The PDK used here is IHP SG13G2 with a modified .lib file: the timing, capacitance and power values were changed, while the .lef, .gds and wire RC files are unchanged. All results below are for the modified .lib, and differ from what the original PDK gives.

`src/rtl/matrix_mac_sequencer_pkg.sv`:
```
// Shared definitions for the matrix multiply-accumulate sequencer.
// Holds the FSM state encoding and the default datapath geometry, which
// the external arithmetic unit also uses so both sides agree on widths.
package matrix_mac_sequencer_pkg;

    // Element/accumulator width shared with the arithmetic unit
    localparam int WIDTH_DEF = 8;

    // Matrix dimension (N x N)
    localparam int N_DEF = 4;

    // Memory address width; 2**ADDRW_DEF must cover N_DEF*N_DEF elements
    localparam int ADDRW_DEF = 4;

    // Sequencer states; the numeric encoding is fixed so that the state can
    // be matched against waveforms and against the arithmetic unit's docs
    typedef enum logic [2:0] {
        ST_IDLE  = 3'd0,
        ST_READ  = 3'd1,
        ST_ACC   = 3'd2,
        ST_WRITE = 3'd3,
        ST_DONE  = 3'd4
    } state_t;

    // Bits needed to count 0..n-1; never less than one bit so that a
    // degenerate 1x1 matrix still gets a legal counter declaration
    function automatic int idxWidth(input int n);
        return (n > 1) ? $clog2(n) : 1;
    endfunction

endpackage

```
`src/rtl/matrix_index_gen.sv`:
```
// Index and address generator for the matrix sequencer.
// Keeps the row (i), column (j) and inner-product (k) counters, reports when
// each sits on its last value, and forms the row-major addresses for the
// A, B and C memories from them.
module matrix_index_gen
    import matrix_mac_sequencer_pkg::*;
#(
    parameter int N     = N_DEF,
    parameter int AddrW = ADDRW_DEF
) (
    input  logic             i_clk,
    input  logic             i_rst_n,
    input  logic             i_clear,
    input  logic             i_stepK,
    input  logic             i_stepIJ,
    output logic             o_kLast,
    output logic             o_jLast,
    output logic             o_iLast,
    output logic [AddrW-1:0] o_aAddr,
    output logic [AddrW-1:0] o_bAddr,
    output logic [AddrW-1:0] o_cAddr
);

    localparam int             IdxW    = idxWidth(N);
    localparam logic [IdxW-1:0] LastIdx = IdxW'(N - 1);

    logic [IdxW-1:0] r_i;
    logic [IdxW-1:0] r_j;
    logic [IdxW-1:0] r_k;

    logic w_kLast;
    logic w_jLast;
    logic w_iLast;

    assign w_kLast = (r_k == LastIdx);
    assign w_jLast = (r_j == LastIdx);
    assign w_iLast = (r_i == LastIdx);

    // Counter update: k advances once per product, i/j advance once per
    // finished element (j fastest), and a new job clears all three
    always_ff @(posedge i_clk or negedge i_rst_n) begin
        if (!i_rst_n) begin
            r_i <= '0;
            r_j <= '0;
            r_k <= '0;
        end else if (i_clear) begin
            r_i <= '0;
            r_j <= '0;
            r_k <= '0;
        end else begin
            if (i_stepK) begin
                r_k <= w_kLast ? '0 : r_k + 1'b1;
            end
            if (i_stepIJ) begin
                if (w_jLast) begin
                    r_j <= '0;
                    r_i <= w_iLast ? '0 : r_i + 1'b1;
                end else begin
                    r_j <= r_j + 1'b1;
                end
            end
        end
    end

    assign o_kLast = w_kLast;
    assign o_jLast = w_jLast;
    assign o_iLast = w_iLast;

    // Row-major addresses. With a power-of-two N the multiply collapses to a
    // shift; for other N it is a small constant multiply. All terms come
    // straight from registers, so the addresses behave as registered outputs.
    assign o_aAddr = AddrW'(r_i) * AddrW'(N) + AddrW'(r_k);
    assign o_bAddr = AddrW'(r_k) * AddrW'(N) + AddrW'(r_j);
    assign o_cAddr = AddrW'(r_i) * AddrW'(N) + AddrW'(r_j);

endmodule

```
`src/rtl/matrix_mac_sequencer.sv`:
```
// Control and operand-feeding side of the matrix multiply-accumulate path.
// Computes C = A*B (or C = -(A*B) in subtract mode) one element at a time:
// for every inner-product step it reads A and B, hands them plus the running
// accumulator to the external arithmetic unit, and captures the result.
// Each finished element is written to the C memory; the unit's overflow flag
// is folded into a sticky per-job error.
module matrix_mac_sequencer
    import matrix_mac_sequencer_pkg::*;
#(
    parameter int Width = WIDTH_DEF,
    parameter int N     = N_DEF,
    parameter int AddrW = ADDRW_DEF
) (
    input  logic             CLK,
    input  logic             reset,
    input  logic             start,
    input  logic             op_sub,
    output logic             busy,
    output logic             done,
    output logic [AddrW-1:0] a_addr,
    output logic [AddrW-1:0] b_addr,
    input  logic [Width-1:0] a_data,
    input  logic [Width-1:0] b_data,
    output logic [Width-1:0] mac_a,
    output logic [Width-1:0] mac_b,
    output logic [Width-1:0] mac_c,
    output logic             mac_op,
    input  logic [Width-1:0] mac_out,
    input  logic             mac_err,
    output logic [AddrW-1:0] c_addr,
    output logic [Width-1:0] c_data,
    output logic             c_we,
    output logic             error
);

    state_t r_state;

    logic [Width-1:0] r_acc;
    logic             r_op;
    logic             r_busy;
    logic             r_done;
    logic             r_we;
    logic             r_error;

    logic w_clear;
    logic w_stepK;
    logic w_stepIJ;
    logic w_kLast;
    logic w_jLast;
    logic w_iLast;

    // The counters only move in response to the registered state, so start
    // reaches the outputs only through flops
    assign w_clear  = (r_state == ST_IDLE) && start;
    assign w_stepK  = (r_state == ST_ACC);
    assign w_stepIJ = (r_state == ST_WRITE);

    matrix_index_gen #(
        .N     (N),
        .AddrW (AddrW)
    ) u_indexGen (
        .i_clk    (CLK),
        .i_rst_n  (reset),
        .i_clear  (w_clear),
        .i_stepK  (w_stepK),
        .i_stepIJ (w_stepIJ),
        .o_kLast  (w_kLast),
        .o_jLast  (w_jLast),
        .o_iLast  (w_iLast),
        .o_aAddr  (a_addr),
        .o_bAddr  (b_addr),
        .o_cAddr  (c_addr)
    );

    // Sequencer FSM: walks READ/ACC pairs for every k, then one WRITE per
    // element, and produces the registered busy/done/write/error outputs
    always_ff @(posedge CLK or negedge reset) begin
        if (!reset) begin
            r_state <= ST_IDLE;
            r_acc   <= '0;
            r_op    <= 1'b0;
            r_busy  <= 1'b0;
            r_done  <= 1'b0;
            r_we    <= 1'b0;
            r_error <= 1'b0;
        end else begin
            case (r_state)
                ST_IDLE: begin
                    r_done <= 1'b0;
                    if (start) begin
                        r_op    <= op_sub;
                        r_acc   <= '0;
                        r_error <= 1'b0;
                        r_busy  <= 1'b1;
                        r_state <= ST_READ;
                    end
                end
                ST_READ: begin
                    r_state <= ST_ACC;
                end
                ST_ACC: begin
                    r_acc <= mac_out;
                    if (mac_err) begin
                        r_error <= 1'b1;
                    end
                    if (w_kLast) begin
                        r_we    <= 1'b1;
                        r_state <= ST_WRITE;
                    end else begin
                        r_state <= ST_READ;
                    end
                end
                ST_WRITE: begin
                    r_we  <= 1'b0;
                    r_acc <= '0;
                    if (w_jLast && w_iLast) begin
                        r_busy  <= 1'b0;
                        r_done  <= 1'b1;
                        r_state <= ST_DONE;
                    end else begin
                        r_state <= ST_READ;
                    end
                end
                ST_DONE: begin
                    r_done  <= 1'b0;
                    r_state <= ST_IDLE;
                end
                default: begin
                    r_busy  <= 1'b0;
                    r_done  <= 1'b0;
                    r_we    <= 1'b0;
                    r_state <= ST_IDLE;
                end
            endcase
        end
    end

    // Operands pass straight from the memories; they only matter during ACC
    assign mac_a  = a_data;
    assign mac_b  = b_data;
    assign mac_c  = r_acc;
    assign mac_op = r_op;

    // The accumulator is written out unchanged during WRITE
    assign c_data = r_acc;
    assign c_we   = r_we;
    assign busy   = r_busy;
    assign done   = r_done;
    assign error  = r_error;

endmodule

```
`config.mk`:
```
export PLATFORM = ihp-sg13g2
export DESIGN_NAME = matrix_mac_sequencer
export DESIGN_NICKNAME = d
export VERILOG_FILES = /design/src/rtl/matrix_mac_sequencer_pkg.sv /design/src/rtl/matrix_index_gen.sv /design/src/rtl/matrix_mac_sequencer.sv
export SDC_FILE = /design/constraint.sdc
export NUM_CORES = 1
export LEC_CHECK = 0
export BUFFER_PORTS_ARGS = -buffer_cell sg13g2_buf_2
export CORE_MARGIN = 35
export CORE_UTILIZATION = 35
export DETAILED_ROUTE_END_ITERATION = 8
export LIB_FILES = /design/modified/sg13g2_stdcell_typ_1p20V_25C.lib
export PLACE_DENSITY_LB_ADDON = 0.08
export SLEW_MARGIN = 5
export SYNTH_ARGS = -nofsm -noshare
export SYNTH_HDL_FRONTEND = slang
export SYNTH_SLANG_ARGS = --single-unit
```
`constraint.sdc`:
```
create_clock -name CLK -period 2.4 [get_ports CLK]
set_input_delay 0.12 -clock CLK [delete_from_list [all_inputs] [get_ports CLK]]
set_output_delay 0.12 -clock CLK [all_outputs]
set_load 0.03 [all_outputs]
```
`ihp-sg13g2_excerpts/config.mk`:
```
# From ihp-sg13g2/config.mk (excerpt)
# A value set with ?= is a default, which the design's own settings replace.
export DONT_USE_CELLS += \
sg13g2_lgcp_1 \
sg13g2_sighold \
sg13g2_slgcp_1 \
sg13g2_dfrbp_2
export CORE_MARGIN ?= 17.5
export PLACE_DENSITY ?= 0.65
export MIN_ROUTING_LAYER    ?= Metal2
export MAX_ROUTING_LAYER    ?= Metal5
```
`ihp-sg13g2_excerpts/tech.lef`:
```
# From ihp-sg13g2/lef/sg13g2_tech.lef (excerpt)
LAYER Metal2
  TYPE ROUTING ;
  DIRECTION VERTICAL ;
  PITCH 0.48 ;
  WIDTH 0.20 ;
END Metal2
LAYER Metal3
  TYPE ROUTING ;
  DIRECTION HORIZONTAL ;
  PITCH 0.42 ;
  WIDTH 0.20 ;
END Metal3
LAYER Metal4
  TYPE ROUTING ;
  DIRECTION VERTICAL ;
  PITCH 0.48 ;
  WIDTH 0.20 ;
END Metal4
LAYER Metal5
  TYPE ROUTING ;
  DIRECTION HORIZONTAL ;
  PITCH 0.42 ;
  WIDTH 0.20 ;
END Metal5
# From ihp-sg13g2/lef/sg13g2_stdcell.lef (excerpt)
SITE CoreSite
  CLASS CORE ;
  SIZE 0.48 BY 3.78 ;
END CoreSite
```
`ihp-sg13g2_excerpts/setRC.tcl`:
```
# From ihp-sg13g2/setRC.tcl (excerpt)
# kohm/um and pF/um, for estimates until the routed wires are extracted.
set_layer_rc -layer Metal2 -resistance 2.53519E-03 -capacitance 1.69121E-04
set_layer_rc -layer Metal3 -resistance 1.54329E-03 -capacitance 1.82832E-04
set_layer_rc -layer Metal4 -resistance 6.31424E-04 -capacitance 1.66454E-04
set_layer_rc -layer Metal5 -resistance 6.84051E-04 -capacitance 8.57431E-05
set_wire_rc -signal -resistance 2.07259E-03 -capacitance 1.73072E-04
set_wire_rc -clock -resistance 2.48603E-03 -capacitance 1.44812E-04
```
`ihp-sg13g2_excerpts/modified/cells.lib`:
```
/* Modified .lib (not the original IHP SG13G2 values) */
/* An excerpt, not the whole library; the values are the modified ones that the flow read. Cells:
   for some kinds of gate, the type with the most instances after synthesis (run 1). It also covers
   part of the worst setup path after layout (run 1). Some of that path's arcs have their delay
   table, with only the index points near the path's slews and loads. Further tables are examples,
   with their first few index points only. Everything else is left out. */
/* /design/modified/sg13g2_stdcell_typ_1p20V_25C.lib (modified) */
library (sg13g2_stdcell_typ_1p20V_25C) {
  delay_model : table_lookup;
  capacitive_load_unit (1,pf);
  leakage_power_unit : "1pW";
  time_unit : "1ns";
  voltage_unit : "1V";
  nom_voltage : 1.2;
  power_lut_template (POWER_7x7ds1) {
    variable_1 : input_transition_time;
    variable_2 : total_output_net_capacitance;
  }
  lu_table_template (TIMING_DELAY_7x7ds1) {
    variable_1 : input_net_transition;
    variable_2 : total_output_net_capacitance;
  }
  power_lut_template (passive_POWER_7x1ds1) {
    variable_1 : input_transition_time;
  }
  cell (sg13g2_a21oi_1) {
    area : 9.072;
    cell_leakage_power : 218.651;
    pin (Y) {
      direction : "output";
      function : "!((A1*A2)+B1)";
      timing () {
        related_pin : "A2";
        timing_sense : negative_unate;
        timing_type : combinational;
        cell_rise (TIMING_DELAY_7x7ds1) {
          index_1 ("0.0966, 0.174");
          index_2 ("0.039, 0.0648, 0.108");
          values ( \
            "0.325631, 0.48246, 0.744983", \
            "0.355777, 0.512782, 0.775348" \
          );
        }
      }
    }
    pin (A1) {
      direction : "input";
      capacitance : 0.00280295;
      rise_capacitance : 0.00277691;
      fall_capacitance : 0.00282899;
    }
    pin (A2) {
      direction : "input";
      capacitance : 0.00283603;
      rise_capacitance : 0.00287911;
      fall_capacitance : 0.00279294;
    }
    pin (B1) {
      direction : "input";
      capacitance : 0.00267681;
      rise_capacitance : 0.00274238;
      fall_capacitance : 0.00261124;
    }
  }
  cell (sg13g2_and4_1) {
    area : 14.5152;
    cell_leakage_power : 449.651;
    pin (X) {
      direction : "output";
      function : "(A*B*C*D)";
      timing () {
        related_pin : "A";
        timing_sense : positive_unate;
        timing_type : combinational;
        cell_rise (TIMING_DELAY_7x7ds1) {
          index_1 ("0.0186, 0.0966");
          index_2 ("0.001, 0.0234");
          values ( \
            "0.175226, 0.302841", \
            "0.221544, 0.350216" \
          );
        }
      }
    }
    pin (A) {
      direction : "input";
      capacitance : 0.00251196;
      rise_capacitance : 0.00249778;
      fall_capacitance : 0.00252613;
    }
    pin (B) {
      direction : "input";
      capacitance : 0.00264554;
      rise_capacitance : 0.00268208;
      fall_capacitance : 0.00260899;
    }
    pin (C) {
      direction : "input";
      capacitance : 0.00264066;
      rise_capacitance : 0.00268707;
      fall_capacitance : 0.00259425;
    }
    pin (D) {
      direction : "input";
      capacitance : 0.0026491;
      rise_capacitance : 0.00270551;
      fall_capacitance : 0.00259268;
    }
  }
  cell (sg13g2_buf_1) {
    area : 7.2576;
    cell_leakage_power : 153.341;
    pin (X) {
      direction : "output";
      function : "A";
      timing () {
        related_pin : "A";
        timing_sense : positive_unate;
        timing_type : combinational;
        cell_fall (TIMING_DELAY_7x7ds1) {
          index_1 ("0.0186, 0.0966, 0.174");
          index_2 ("0.0234, 0.039");
          values ( \
            "0.104654, 0.138491", \
            "0.137872, 0.171772", \
            "0.15856, 0.192566" \
          );
        }
      }
      internal_power () {
        related_pin : "A";
        rise_power (POWER_7x7ds1) {
          index_1 ("0.0186, 0.0966");
          index_2 ("0.001, 0.0234");
          values ( \
            "0.00948594, 0.0101665", \
            "0.00903546, 0.00959332" \
          );
        }
      }
    }
    pin (A) {
      direction : "input";
      capacitance : 0.00255763;
      rise_capacitance : 0.00259078;
      fall_capacitance : 0.00252448;
    }
  }
  cell (sg13g2_dfrbpq_1) {
    area : 48.9888;
    cell_leakage_power : 964.875;
    pin (Q) {
      direction : "output";
      function : "IQ";
      timing () {
        related_pin : "CLK";
        timing_sense : non_unate;
        timing_type : rising_edge;
        cell_fall (TIMING_DELAY_7x7ds1) {
          index_1 ("0.0186, 0.0966");
          index_2 ("0.001, 0.0234");
          values ( \
            "0.132685, 0.179841", \
            "0.165029, 0.212294" \
          );
        }
      }
    }
    pin (CLK) {
      direction : "input";
      capacitance : 0.00354519;
      rise_capacitance : 0.00380077;
      fall_capacitance : 0.00324701;
      internal_power () {
        rise_power (passive_POWER_7x1ds1) {
          index_1 ("0.0186, 0.0966");
          values ( \
            "0.0114887, 0.0110869" \
          );
        }
      }
    }
    pin (D) {
      direction : "input";
      capacitance : 0.00181711;
      rise_capacitance : 0.0018042;
      fall_capacitance : 0.00183004;
    }
    pin (RESET_B) {
      direction : "input";
      capacitance : 0.00651092;
      rise_capacitance : 0.00652364;
      fall_capacitance : 0.00650033;
    }
    ff (IQ,IQN) {
      clear : "RESET_B'";
      clocked_on : "CLK";
      next_state : "D";
    }
  }
  cell (sg13g2_inv_1) {
    area : 5.4432;
    cell_leakage_power : 107.735;
    pin (Y) {
      direction : "output";
      function : "!(A)";
      timing () {
        related_pin : "A";
        timing_sense : negative_unate;
        timing_type : combinational;
        cell_rise (TIMING_DELAY_7x7ds1) {
          index_1 ("0.0186, 0.0966");
          index_2 ("0.001, 0.0234");
          values ( \
            "0.0248833, 0.102725", \
            "0.0481984, 0.154129" \
          );
        }
      }
    }
    pin (A) {
      direction : "input";
      capacitance : 0.00272408;
      rise_capacitance : 0.00277324;
      fall_capacitance : 0.00267492;
    }
  }
  cell (sg13g2_mux2_1) {
    area : 18.144;
    cell_leakage_power : 682.359;
    pin (X) {
      direction : "output";
      function : "(!S*A0)+(S*A1)";
      timing () {
        related_pin : "A0";
        timing_sense : positive_unate;
        timing_type : combinational;
        cell_rise (TIMING_DELAY_7x7ds1) {
          index_1 ("0.0186, 0.0966");
          index_2 ("0.001, 0.0234");
          values ( \
            "0.0987584, 0.187037", \
            "0.143152, 0.231846" \
          );
        }
      }
    }
    pin (A0) {
      direction : "input";
      capacitance : 0.00264152;
      rise_capacitance : 0.00268186;
      fall_capacitance : 0.00260118;
    }
    pin (A1) {
      direction : "input";
      capacitance : 0.00274038;
      rise_capacitance : 0.00278056;
      fall_capacitance : 0.0027002;
    }
    pin (S) {
      direction : "input";
      capacitance : 0.00479779;
      rise_capacitance : 0.00484176;
      fall_capacitance : 0.00475383;
    }
  }
  cell (sg13g2_nand2b_1) {
    area : 9.072;
    pin (Y) {
      direction : "output";
      function : "!(!A_N*B)";
      timing () {
        related_pin : "A_N";
        timing_sense : positive_unate;
        timing_type : combinational;
        cell_fall (TIMING_DELAY_7x7ds1) {
          index_1 ("0.0966, 0.174");
          index_2 ("0.001, 0.0234");
          values ( \
            "0.12711, 0.256593", \
            "0.153886, 0.283766" \
          );
        }
      }
    }
    pin (A_N) {
      direction : "input";
      capacitance : 0.00266819;
      rise_capacitance : 0.0027038;
      fall_capacitance : 0.00263259;
    }
    pin (B) {
      direction : "input";
      capacitance : 0.00360019;
      rise_capacitance : 0.00374101;
      fall_capacitance : 0.00345938;
    }
  }
  cell (sg13g2_nand3_1) {
    area : 9.072;
    cell_leakage_power : 231.912;
    pin (Y) {
      direction : "output";
      function : "!(A*B*C)";
    }
    pin (A) {
      direction : "input";
      capacitance : 0.00342693;
      rise_capacitance : 0.00346973;
      fall_capacitance : 0.00338412;
    }
    pin (B) {
      direction : "input";
      capacitance : 0.00358129;
      rise_capacitance : 0.00370674;
      fall_capacitance : 0.00345584;
    }
    pin (C) {
      direction : "input";
      capacitance : 0.00354521;
      rise_capacitance : 0.0036893;
      fall_capacitance : 0.00340113;
    }
  }
  cell (sg13g2_nor2_1) {
    area : 7.2576;
    cell_leakage_power : 136.824;
    pin (Y) {
      direction : "output";
      function : "!(A+B)";
      timing () {
        related_pin : "A";
        timing_sense : negative_unate;
        timing_type : combinational;
        cell_rise (TIMING_DELAY_7x7ds1) {
          index_1 ("0.0186, 0.0966");
          index_2 ("0.001, 0.0234, 0.039");
          values ( \
            "0.0650192, 0.268021, 0.407179", \
            "0.101696, 0.316262, 0.455888" \
          );
        }
      }
    }
    pin (A) {
      direction : "input";
      capacitance : 0.00392248;
      rise_capacitance : 0.00388571;
      fall_capacitance : 0.00395924;
    }
    pin (B) {
      direction : "input";
      capacitance : 0.00376559;
      rise_capacitance : 0.00386067;
      fall_capacitance : 0.00367049;
    }
  }
  cell (sg13g2_o21ai_1) {
    area : 9.072;
    cell_leakage_power : 327.998;
    pin (Y) {
      direction : "output";
      function : "!((A1+A2)*B1)";
      timing () {
        related_pin : "A2";
        timing_sense : negative_unate;
        timing_type : combinational;
        cell_fall (TIMING_DELAY_7x7ds1) {
          index_1 ("0.174, 0.3294, 0.6408");
          index_2 ("0.001, 0.0234");
          values ( \
            "0.065486, 0.171957", \
            "0.0785626, 0.212462", \
            "0.0921373, 0.273555" \
          );
        }
      }
      internal_power () {
        related_pin : "B1";
        rise_power (POWER_7x7ds1) {
          index_1 ("0.0186, 0.0966");
          index_2 ("0.001, 0.0234");
          values ( \
            "0.00207137, 0.00269951", \
            "0.00188378, 0.00241082" \
          );
        }
      }
    }
    pin (A1) {
      direction : "input";
      capacitance : 0.00340527;
      rise_capacitance : 0.00349882;
      fall_capacitance : 0.00331171;
    }
    pin (A2) {
      direction : "input";
      capacitance : 0.00337401;
      rise_capacitance : 0.00356282;
      fall_capacitance : 0.0031852;
    }
    pin (B1) {
      direction : "input";
      capacitance : 0.00324173;
      rise_capacitance : 0.00333262;
      fall_capacitance : 0.00315084;
    }
  }
  cell (sg13g2_or3_1) {
    area : 12.7008;
    cell_leakage_power : 338.946;
    pin (X) {
      direction : "output";
      function : "(A+B+C)";
      timing () {
        related_pin : "A";
        timing_sense : positive_unate;
        timing_type : combinational;
        cell_rise (TIMING_DELAY_7x7ds1) {
          index_1 ("0.0186, 0.0966");
          index_2 ("0.001, 0.0234, 0.039");
          values ( \
            "0.0600375, 0.122943, 0.163594", \
            "0.0980611, 0.161334, 0.201947" \
          );
        }
      }
    }
    pin (A) {
      direction : "input";
      capacitance : 0.00236075;
      rise_capacitance : 0.00237038;
      fall_capacitance : 0.00235113;
    }
    pin (B) {
      direction : "input";
      capacitance : 0.00230014;
      rise_capacitance : 0.00233359;
      fall_capacitance : 0.0022667;
    }
    pin (C) {
      direction : "input";
      capacitance : 0.0021868;
      rise_capacitance : 0.00227444;
      fall_capacitance : 0.00209917;
    }
  }
}
```
(results with the modified .lib)
[Use of the excerpt's cells after synthesis (run 1)]
Cells by type
  buf_1: count 31, area of all instances 225.0 µm²
  dfrbpq_1: count 22, area of all instances 1077.8 µm²
  o21ai_1: count 19, area of all instances 172.4 µm²
  inv_1: count 11, area of all instances 59.9 µm²
  a21oi_1: count 10, area of all instances 90.7 µm²
  nand3_1: count 10, area of all instances 90.7 µm²
  nor2_1: count 5, area of all instances 36.3 µm²
  or3_1: count 3, area of all instances 38.1 µm²
  mux2_1: count 2, area of all instances 36.3 µm²
  nand2b_1: count 2, area of all instances 18.1 µm²
  and4_1: count 1, area of all instances 14.5 µm²
  other types (14): count 24, area of all instances 261.2 µm²
  all cells: count 140, area of all instances 2121.0 µm²

[Cell delays on the worst setup path of the routed design (run 1)]
With extracted wires. A load is pins plus wire; the timer also models wire resistance, so a delay can differ from the table's value at that load.
Start of the path
  path kind: flip-flop to flip-flop
  launch clock arrival: 0.1898 ns
Arc by arc
  dfrbpq_1: pins CLK->Q, transitions rise->fall, wire delay to the input 0.0000 ns, input transition 0.0465 ns, fanout 2, load capacitance 0.0072 pF, cell delay 0.1572 ns
  buf_1: pins A->X, transitions fall->fall, wire delay to the input 0.0000 ns, input transition 0.0267 ns, fanout 8, load capacitance 0.0326 pF, cell delay 0.1278 ns
  buf_1: pins A->X, transitions fall->fall, wire delay to the input 0.0003 ns, input transition 0.1030 ns, fanout 7, load capacitance 0.0314 pF, cell delay 0.1568 ns
  nand2b_1: pins A_N->Y, transitions fall->fall, wire delay to the input 0.0002 ns, input transition 0.1000 ns, fanout 3, load capacitance 0.0123 pF, cell delay 0.1937 ns
  a21oi_1: pins A2->Y, transitions fall->rise, wire delay to the input 0.0001 ns, input transition 0.1119 ns, fanout 8, load capacitance 0.0415 pF, cell delay 0.3459 ns
  o21ai_1: pins A2->Y, transitions rise->fall, wire delay to the input 0.0005 ns, input transition 0.3779 ns, fanout 1, load capacitance 0.0037 pF, cell delay 0.0978 ns
End of the path
  data arrival time: 1.2701 ns
  required time: 2.4848 ns
  slack: 1.2146 ns

(results with the modified .lib)
==> results_dict.tcl, run 1 <==
set metrics [dict create \
    whs_ns 0.1007 \
    clock_tree.root_cell "sg13g2_buf_4" \
    worst_setup_path_start_kind "register" \
    detail_route.wirelength_mm 4.996 \
    wl_per_cell_microns 30.28 \
    groute.usage.overall_pct 3.096 \
    sum_neg_setup_slack_ns 0 \
    netlist_top_cells_area "sg13g2_dfrbpq_1 51%, sg13g2_buf_1 11%, sg13g2_o21ai_1 8.1%, sg13g2_a21oi_1 4.3%, sg13g2_nand3_1 4.3%" \
    clock_skew_ns 0.002399 \
    maximum_clock_insertion_buffer_count 2 \
    crit_path_max_fanout 8 \
    numPortBuffers 45 \
    fin_crit_sh_pct 49.39 \
    area.growth.synth_to_final_pct 13.26 \
    mappedNetlistArea_sq_mm 0.002121 \
    synthFlopType "sg13g2_dfrbpq_1" \
    tritoncts "built" \
    drt-vias-per-instance 5.800 \
    fillers 357 \
    crit_required_ns 2.48 \
    outcome "finished clean" \
    tap-cell-count 0 \
    post-synth-top-area-fraction_pct 50.81 \
    hpwl_mm 4.097 \
    detailedRoute.firstIterationViolations 36 \
    pre_cts_ws_ns 1.211 \
    final-setup-viol-count 0 \
    total_cts_buffers 5 \
    min_path_type "in -> reg" \
    cp-endpoint "c_data[1]$_DFFE_PN0P_" \
    netlist_instances 140 \
    worstRegToRegCells 5 \
    worst_slew_margin_rel_pct 84.93 \
    postSynthRegisterBits 22 \
    finalWorstPathRequiredPeriod_ns 1.185 \
    post_route_cells_drive_above_1_share_pct 33.33 \
    grt_start_max_net_pins 9 \
    placed_cells 158 \
    num_io_pins 78 \
    rsz_0062_raised_after_global_routing "no" \
    cp-end-kind "register" \
    timing_hold_violations_final 0 \
    setup_ws_ns 1.215 \
    fanout_violations 0 \
    dr_total_vias 957 \
    synth_commonest_cells "31 x sg13g2_buf_1, 22 x sg13g2_dfrbpq_1, 19 x sg13g2_o21ai_1, 11 x sg13g2_inv_1" \
    fp_rows 19 \
    ant_nets 0 \
    leakagePower_nw 466.7 \
    cts_resized 0 \
    wp_data_arrival_ns 1.27 \
    synthesis.nets 169 \
    yosys.cell_types.count 25 \
    critical_path.reg2reg.endpoint "c_data[1]$_DFFE_PN0P_" \
    post-synth-top-area-cell "sg13g2_dfrbpq_1" \
    max_slew.worst_pin.slew_ns 0.3779 \
    insertedDiodeCount 0 \
    synth.most_common_cell "sg13g2_buf_1" \
    initial_antenna_violation_count 0 \
    irDropWorstVdd_uv 3873 \
    insertion_delay_ns 0.19 \
    tritoncts_num_sinks 22 \
    dieArea_sq_mm 0.02186 \
    worstSetupPathType "reg -> reg" \
    grt_overflow 0 \
    drt_drc_violations_left 0 \
    clock.fmax_mhz 843.6 \
    floorplan.die.width_microns 147.8 \
    timing.hold.worst.start "mac_out[2]" \
    layout_nets 194 \
    holdBufCountCts 0 \
    cellPowerDensity_mw_per_mm2 707.4 \
    ys_warn_count 1 \
    grt_first_pass_wirelength_mm 7.221 \
    cts-htree-levels 2 \
    globalplace.congestion 0.5411 \
    worst_setup_hold_path_clk_slew_ns 0.05 \
    initial_utilization_pct 37.98 \
    layoutNonFillerInstCount 165 \
    detail_route.first_pass.iterations 4 \
    worst_setup_path_startpoint "r_state[0]$_DFFE_PN0P_" \
    seq_area_frac_synth_pct 50.81 \
    maxCapViolCount 0 \
    cts_post_setup_buffers_inserted 0 \
    via_count_of_the_first_global_routing_pass 1037 \
    floorplan.core_area_sq_mm 0.005585 \
    r2r_start "r_state[0]$_DFFE_PN0P_" \
    timing_max_transition_violations_final 0 \
    post_synth.cell_area_avg_sq_um 15.15 \
    die_height_microns 147.8 \
    rrSetupSlack_ns 1.21 \
]
-- worst max-delay path, stage by stage (launching register included) --
cell	delay, ns
sg13g2_dfrbpq_1	0.16
sg13g2_buf_1	0.13
sg13g2_buf_1	0.16
sg13g2_nand2b_1	0.19
sg13g2_a21oi_1	0.35
sg13g2_o21ai_1	0.10
-- layout by cell type, fill, tap and decap left out, drive strengths merged --
master	Yosys	layout
a21o	3	3
a21oi	10	10
a22oi	1	1
and2	1	1
and4	1	1
buf	35	60
dfrbpq	22	22
inv	11	11
mux2	2	2
nand2	5	5
nand2b	2	2
nand3	10	10
nand3b	1	1
nand4	1	1
nor2	6	6
nor2b	5	5
nor3	1	1
o21ai	19	19
or2	1	1
or3	3	3
-- worst min-delay path by stage --
| stage | end | slack, ns | cells past startpoint |
|---|---|---|---|
| 2_1_floorplan | busy$_DFFE_PN0P_ | 0.20 | 0 |
| 3_3_place_gp | mac_a[0] | 0.24 | 0 |
| 3_5_place_dp | mac_a[0] | 0.24 | 0 |
| 4_1_cts | c_data[2]$_DFFE_PN0P_ | 0.1 | 3 |
| 5_1_grt | c_data[4]$_DFFE_PN0P_ | 0.09 | 3 |
| 6_report | c_data[2]$_DFFE_PN0P_ | 0.10 | 3 |
-- power breakdown --
group | switching, mW | internal, mW
logic | 0.385 | 0.283
registers | 0.0708 | 0.686
clock network | 0.0958 | 0.177
-- cell type report --
cell class                      count  area, sq um  area share, %
Timing Repair Buffer               53        466.3          19.41
Sequential cell                    22         1078          44.86
Clock buffer                        7        101.6          4.230
Inverter                           11        59.88          2.492
Multi-Input combinational cell     72        696.7          29.00
-- metrics by stage --
stage	util, %	instance area, sq um	total power, mW
final	43.01	2402	1.699
after CTS	43.01	2402	1.728
after detailed placement	41.20	2301	1.451
after global routing	43.01	2402	1.790
after floorplan	-	2121	1.235
after global placement	41.20	2301	1.448
-- routing by layer --
layer	vias to the layer above	GRT usage [%]	routed length [microns]
Metal1	501	-	-
Metal2	434	7.013	2607
Metal3	22	5.346	2320
Metal4	0	0.2027	68
Metal5	-	0	0
-- logic make-up after synthesis --
family                 count (synthesis)  synth area share, %
and+or+nand+nor                       37                16.42
DFF                                   22                50.81
AOI/OAI and AO/OA                     33                14.71
buffers and inverters                 46                16.34
muxes                                  2                1.711
-- registers in the layout, summed over array words and instances (netlist names) --
signal / cells
r_state: 3
mac_op: 1
error: 1
u_indexGen.r_j: 2
c_we: 1
done: 1
u_indexGen.r_i: 2
c_data: 8
u_indexGen.r_k: 2
busy: 1
(Power assumes the default switching activity.)
==> run 2: changes to the inputs <==
==> constraint.sdc (replaced) <==
create_clock -name CLK -period 1.05 [get_ports CLK]
set_input_delay 0.0525 -clock CLK [delete_from_list [all_inputs] [get_ports CLK]]
set_output_delay 0.0525 -clock CLK [all_outputs]
set_load 0.03 [all_outputs]
(results with the modified .lib)
==> run 2 against run 1 <==
Net effect: final area up 3.2%; via count up 0.42%; flip-flop and latch count unchanged; routed wire length up 4.3%; first-iteration DRC count down 11%; clock power up 130%; sequential power up 130%; hold slack worse by 0.071 ns; global-route usage up 0.085 points; core utilization up 1.4 points; critical path depth down 2; critical path type unchanged.
==> results_dict.tcl, run 2 (same netlist as run 1, synthesis figures left out) <==
set metrics [dict create \
    outcome "finished clean" \
    maximum_clock_insertion_buffer_count 2 \
    r2r_start "u_indexGen.r_i[1]$_DFFE_PN0P_" \
    ant_nets 0 \
    dr_total_vias 961 \
    fanout_violations 0 \
    hpwl_mm 4.294 \
    final-setup-viol-count 0 \
    rsz_0062_raised_after_global_routing "no" \
    dieArea_sq_mm 0.02186 \
    insertion_delay_ns 0.19 \
    post_route_cells_drive_above_1_share_pct 33.14 \
    num_io_pins 78 \
    die_height_microns 147.8 \
    crit_path_max_fanout 5 \
    rrSetupSlack_ns 0.1 \
    grt_first_pass_wirelength_mm 7.408 \
    cellInternalPower_mw 2.745 \
    area.growth.synth_to_final_pct 16.94 \
    tap-cell-count 0 \
    holdBufCountCts 0 \
    whs_ns 0.02987 \
    power_frac_clock_pct 15.4 \
    fillers 357 \
    maxCapViolCount 0 \
    path_cells "and4_1 > a21oi_1 > nor3_1" \
    detailedRoute.firstIterationViolations 32 \
    placed_cells 168 \
    worst_setup_path_start_kind "register" \
    grt_overflow 0 \
    worst_setup_hold_path_clk_slew_ns 0.05 \
    postLayoutCellArea_sq_mm 0.002480 \
    switching_power_mw 1.340 \
    floorplan.die.width_microns 147.8 \
    tritoncts_num_sinks 22 \
    crit_required_ns 1.12 \
    layout.core_utilization_pct 44.41 \
    numPortBuffers 45 \
    drt_drc_violations_left 0 \
    worst_hold_path.endpoint "c_data[4]$_DFFE_PN0P_" \
    clock_skew_ns 0.004186 \
    wl_per_cell_microns 29.79 \
    clock_tree.root_cell "sg13g2_buf_4" \
    timing.hold.worst.start "mac_out[4]" \
    max_slew.worst_pin.slew_ns 0.2657 \
    groute.usage.overall_pct 3.181 \
    power.total_mw 4.086 \
    irDropWorstVdd_uv 15720 \
    globalplace.congestion 0.5344 \
    via_count_of_the_first_global_routing_pass 1029 \
    timing_max_transition_violations_final 0 \
    timing_hold_violations_final 0 \
    total_cts_buffers 5 \
    min_path_type "in -> reg" \
    setup_ws_ns 0.09598 \
    pre_cts_ws_ns 0.09923 \
    finalWorstPathRequiredPeriod_ns 0.9540 \
    max_stage_delay_on_crit_path_ns 0.36 \
    floorplan.core_area_sq_mm 0.005585 \
    leakagePower_nw 450.4 \
    worst_slew_margin_rel_pct 89.40 \
    insertedDiodeCount 0 \
    layout_nets 204 \
    detail_route.wirelength_mm 5.213 \
    wp_data_arrival_ns 1.02 \
    initial_antenna_violation_count 0 \
    sum_neg_setup_slack_ns 0 \
    share_comb_of_total_power_pct 41.8 \
    cts-htree-levels 2 \
    power.share.sequential_pct 42.8 \
    worstSetupPathType "reg -> reg" \
    cellPowerDensity_mw_per_mm2 1647 \
    critical_path.slowest_cell "sg13g2_and4_1" \
    clock.fmax_mhz 1048 \
    flip_flop_count_of_the_largest_register_after_layout 8 \
    fin_crit_sh_pct 90.86 \
    cp-end-kind "register" \
    grt_start_max_net_pins 9 \
    worstRegToRegCells 3 \
    detail_route.first_pass.iterations 4 \
    cts_post_setup_buffers_inserted 0 \
    initial_utilization_pct 37.98 \
    drt-vias-per-instance 5.491 \
    power.switching_fraction_pct 32.80 \
    most_common_cell_after_layout_fill_and_taps_aside "sg13g2_buf_2" \
    layout.cells.most_common_list "48 x sg13g2_buf_2, 22 x sg13g2_dfrbpq_1, 19 x sg13g2_o21ai_1" \
    cts_resized 0 \
    worst_hold_path.num_cells 3 \
    place_area_sq_mm 0.002377 \
    fp_rows 19 \
    critical_path.reg2reg.endpoint "done$_DFFE_PN0P_" \
    layoutNonFillerInstCount 175 \
    tritoncts "built" \
]
[run 2: cell types whose count changed in the layout (fill, tap and decap cells not counted)]
cell          before  now
sg13g2_buf_1       8   15
sg13g2_buf_2      45   48
[run 2: critical path: cells and delay by family (launching register included)]
kind / cells / cell delay (ns)
AO/OA/AOI/OAI: 1 / 0.11
flip-flops: 1 / 0.20
AND/OR/NAND/NOR: 2 / 0.52
[run 2: worst max-delay path by stage]
stage / from / end / slack (ns)
2_1_floorplan: u_indexGen.r_j[0]$_DFFE_PN0P_ / done$_DFFE_PN0P_ / 0.09
3_3_place_gp: u_indexGen.r_i[1]$_DFFE_PN0P_ / done$_DFFE_PN0P_ / 0.09
3_5_place_dp: r_state[0]$_DFFE_PN0P_ / c_data[5]$_DFFE_PN0P_ / 0.1
4_1_cts: r_state[1]$_DFFE_PN0P_ / u_indexGen.r_i[0]$_DFFE_PN0P_ / 0.08
5_1_grt: u_indexGen.r_i[1]$_DFFE_PN0P_ / done$_DFFE_PN0P_ / 0.001
6_report: u_indexGen.r_i[1]$_DFFE_PN0P_ / done$_DFFE_PN0P_ / 0.1
[run 2: power groups by stage]
stage                     registers, mW  logic (mW)  clock network [mW]
final                              1.75        1.71               0.628
after global routing               1.78        1.85               0.668
after CTS                          1.76        1.75               0.640
after detailed placement           1.77        1.74                   0
after global placement             1.76        1.74                   0
after floorplan                    1.95       0.873                   0
[run 2: area by class of cell]
type	instances	area [sq um]	share of cell area (%)
Timing Repair Buffer	63	544.3	21.95
Clock buffer	7	101.6	4.097
Multi-Input combinational cell	72	696.7	28.09
Sequential cell	22	1078	43.45
Inverter	11	59.88	2.414
[run 2: routing by layer]
layer	share of wire [%]	routed length, microns	up-vias	GRT usage, %
Metal1	-	-	522	-
Metal4	1.3	70	0	0.2027
Metal5	0	0	-	0
Metal2	53	2748	417	7.418
Metal3	46	2393	22	5.330
==> run 3: changes to the inputs <==
--- a/config.mk
+++ b/config.mk
@@ -6,8 +6,9 @@
 export NUM_CORES = 1
 export LEC_CHECK = 0
 export BUFFER_PORTS_ARGS = -buffer_cell sg13g2_buf_2
+export CORE_ASPECT_RATIO = 0.8
 export CORE_MARGIN = 35
-export CORE_UTILIZATION = 35
+export CORE_UTILIZATION = 40
 export DETAILED_ROUTE_END_ITERATION = 8
 export LIB_FILES = /design/modified/sg13g2_stdcell_typ_1p20V_25C.lib
 export PLACE_DENSITY_LB_ADDON = 0.08
(results with the modified .lib)
==> run 3 against run 2 <==
Net effect: critical path depth unchanged; sequential power about the same; fmax down 2.3%; combinational power about the same; first-iteration DRC count down 19%; critical endpoint is now u_indexGen.r_i[0]$_DFFE_PN0P_.
==> results_dict.tcl, run 3 (same netlist as run 1, synthesis figures left out) <==
set metrics [dict create \
    outcome "finished clean" \
    fanout_violations 0 \
    initial_antenna_violation_count 0 \
    num_io_pins 78 \
    clock_tree.root_cell "sg13g2_buf_4" \
    power.switching_fraction_pct 32.66 \
    cp-end-kind "register" \
    worst_setup_hold_path_clk_slew_ns 0.05 \
    detail_route.first_pass.iterations 4 \
    irDropWorstVdd_uv 9554 \
    crit_path_max_fanout 5 \
    floorplan.die.width_microns 151.4 \
    route.layer.metal2.wl_mm 2.568 \
    fin_crit_sh_pct 93.03 \
    grt_start_max_net_pins 9 \
    numPortBuffers 45 \
    ant_nets 0 \
    layout.core_utilization_pct 50.44 \
    insertion_delay_ns 0.19 \
    power_frac_clock_pct 15.2 \
    min_path_type "in -> async" \
    via_count_of_the_first_global_routing_pass 1067 \
    maxCapViolCount 0 \
    pre_cts_ws_ns 0.08805 \
    rsz_0062_raised_after_global_routing "no" \
    worstSetupPathType "reg -> reg" \
    final-setup-viol-count 0 \
    finalWorstPathRequiredPeriod_ns 0.9768 \
    crit_required_ns 1.14 \
    area.growth.synth_to_final_pct 16.68 \
    max_slew.worst_pin.slew_ns 0.2860 \
    fp_rows 16 \
    tap-cell-count 0 \
    flip_flop_count_of_the_largest_register_after_layout 8 \
    floorplan.core_area_sq_mm 0.004906 \
    drt-vias-per-instance 5.672 \
    cellPowerDensity_mw_per_mm2 1648 \
    insertedDiodeCount 0 \
    drt_drc_violations_left 0 \
    initial_utilization_pct 43.23 \
    leakagePower_nw 355.2 \
    hpwl_mm 4.317 \
    layout_nets 203 \
    die_height_microns 135.1 \
    cellInternalPower_mw 2.746 \
    wp_data_arrival_ns 1.07 \
    detail_route.wirelength_mm 5.218 \
    post_route_cells_drive_above_1_share_pct 33.91 \
    share_comb_of_total_power_pct 41.6 \
    sum_neg_setup_slack_ns 0 \
    power.share.sequential_pct 43.1 \
    timing_hold_violations_final 0 \
    dr_total_vias 987 \
    most_common_cell_after_layout_fill_and_taps_aside "sg13g2_buf_2" \
    cts-htree-levels 2 \
    wl_metal3_mm 2.531 \
    worst_slew_margin_rel_pct 88.60 \
    grt_first_pass_wirelength_mm 7.696 \
    layout.cells.most_common_list "49 x sg13g2_buf_2, 22 x sg13g2_dfrbpq_1, 19 x sg13g2_o21ai_1" \
    worst_setup_path_start_kind "register" \
    setup_ws_ns 0.07317 \
    tritoncts "built" \
    wl_per_cell_microns 29.99 \
    timing_max_transition_violations_final 0 \
    grt_overflow 0 \
    clock.fmax_mhz 1024 \
    tritoncts_num_sinks 22 \
    dieArea_sq_mm 0.02046 \
    switching_power_mw 1.332 \
    detailedRoute.firstIterationViolations 26 \
    globalplace.congestion 0.5249 \
    total_cts_buffers 5 \
    groute.usage.overall_pct 3.475 \
    rrSetupSlack_ns 0.07 \
    maximum_clock_insertion_buffer_count 2 \
    routed-wl-metal4_microns 118 \
    clock_skew_ns 0.003704 \
    whs_ns 0.02496 \
]
## run 3: cell count changes in the layout (fill, tap and decap cells not counted)
cell,before,now
sg13g2_buf_1,15,13
sg13g2_buf_2,48,49
## run 3: final timing paths
kind	startpoint	endpoint	cells past startpoint
worst max-delay path	r_state[1]$_DFFE_PN0P_	u_indexGen.r_i[0]$_DFFE_PN0P_	3
worst min-delay path	reset	c_we$_DFFE_PN0P_	1
worst max register to register	r_state[1]$_DFFE_PN0P_	u_indexGen.r_i[0]$_DFFE_PN0P_	3
worst min register to register	c_we$_DFFE_PN0P_	c_we$_DFFE_PN0P_	2
max in group asynchronous	reset	c_data[7]$_DFFE_PN0P_	2
min in group CLK	mac_out[1]	c_data[1]$_DFFE_PN0P_	3
## run 3: routing by layer
layer	global-route usage (%)	up-vias	share of wire, %
Metal1	-	521	-
Metal2	7.968	434	49
Metal3	5.827	32	49
Metal4	0.4170	0	2.3
Metal5	0	-	0
## run 3: power by group through the flow
stage	logic [mW]	registers, mW	clock network (mW)
finish	1.70	1.76	0.622
global route	1.84	1.79	0.665
CTS	1.74	1.76	0.633
detailed placement	1.73	1.77	0
global placement	1.72	1.76	0
floorplan	0.873	1.95	0
## run 3: critical path, stage by stage (launching register included)
cell and delay, ns:
sg13g2_dfrbpq_1 0.21, sg13g2_nor2b_2 0.23, sg13g2_nand4_1 0.21, sg13g2_mux2_1 0.22
## run 3: stage by stage
stage	instance area [sq um]	instances	total power [mW]
floorplan	2121	140	2.824
global placement	2370	167	3.478
detailed placement	2370	167	3.504
CTS	2471	174	4.128
global route	2475	174	4.294
finish	2475	174	4.078
## run 3: final cells by class
class | instances | area [sq um]
flip-flops and latches | 22 | 1078
multi-input cells | 72 | 696.7
repair buffers | 62 | 538.9
inverters | 11 | 59.88
fillers | 307 | 2431
clock buffers | 7 | 101.6
## run 3: what timing repair did
item / in CTS / in global routing
setup buffers: 0 / 0
gates resized for setup: 0 / 2
endpoints found under the setup margin: 0 / 9
hold buffers: 0 / 0
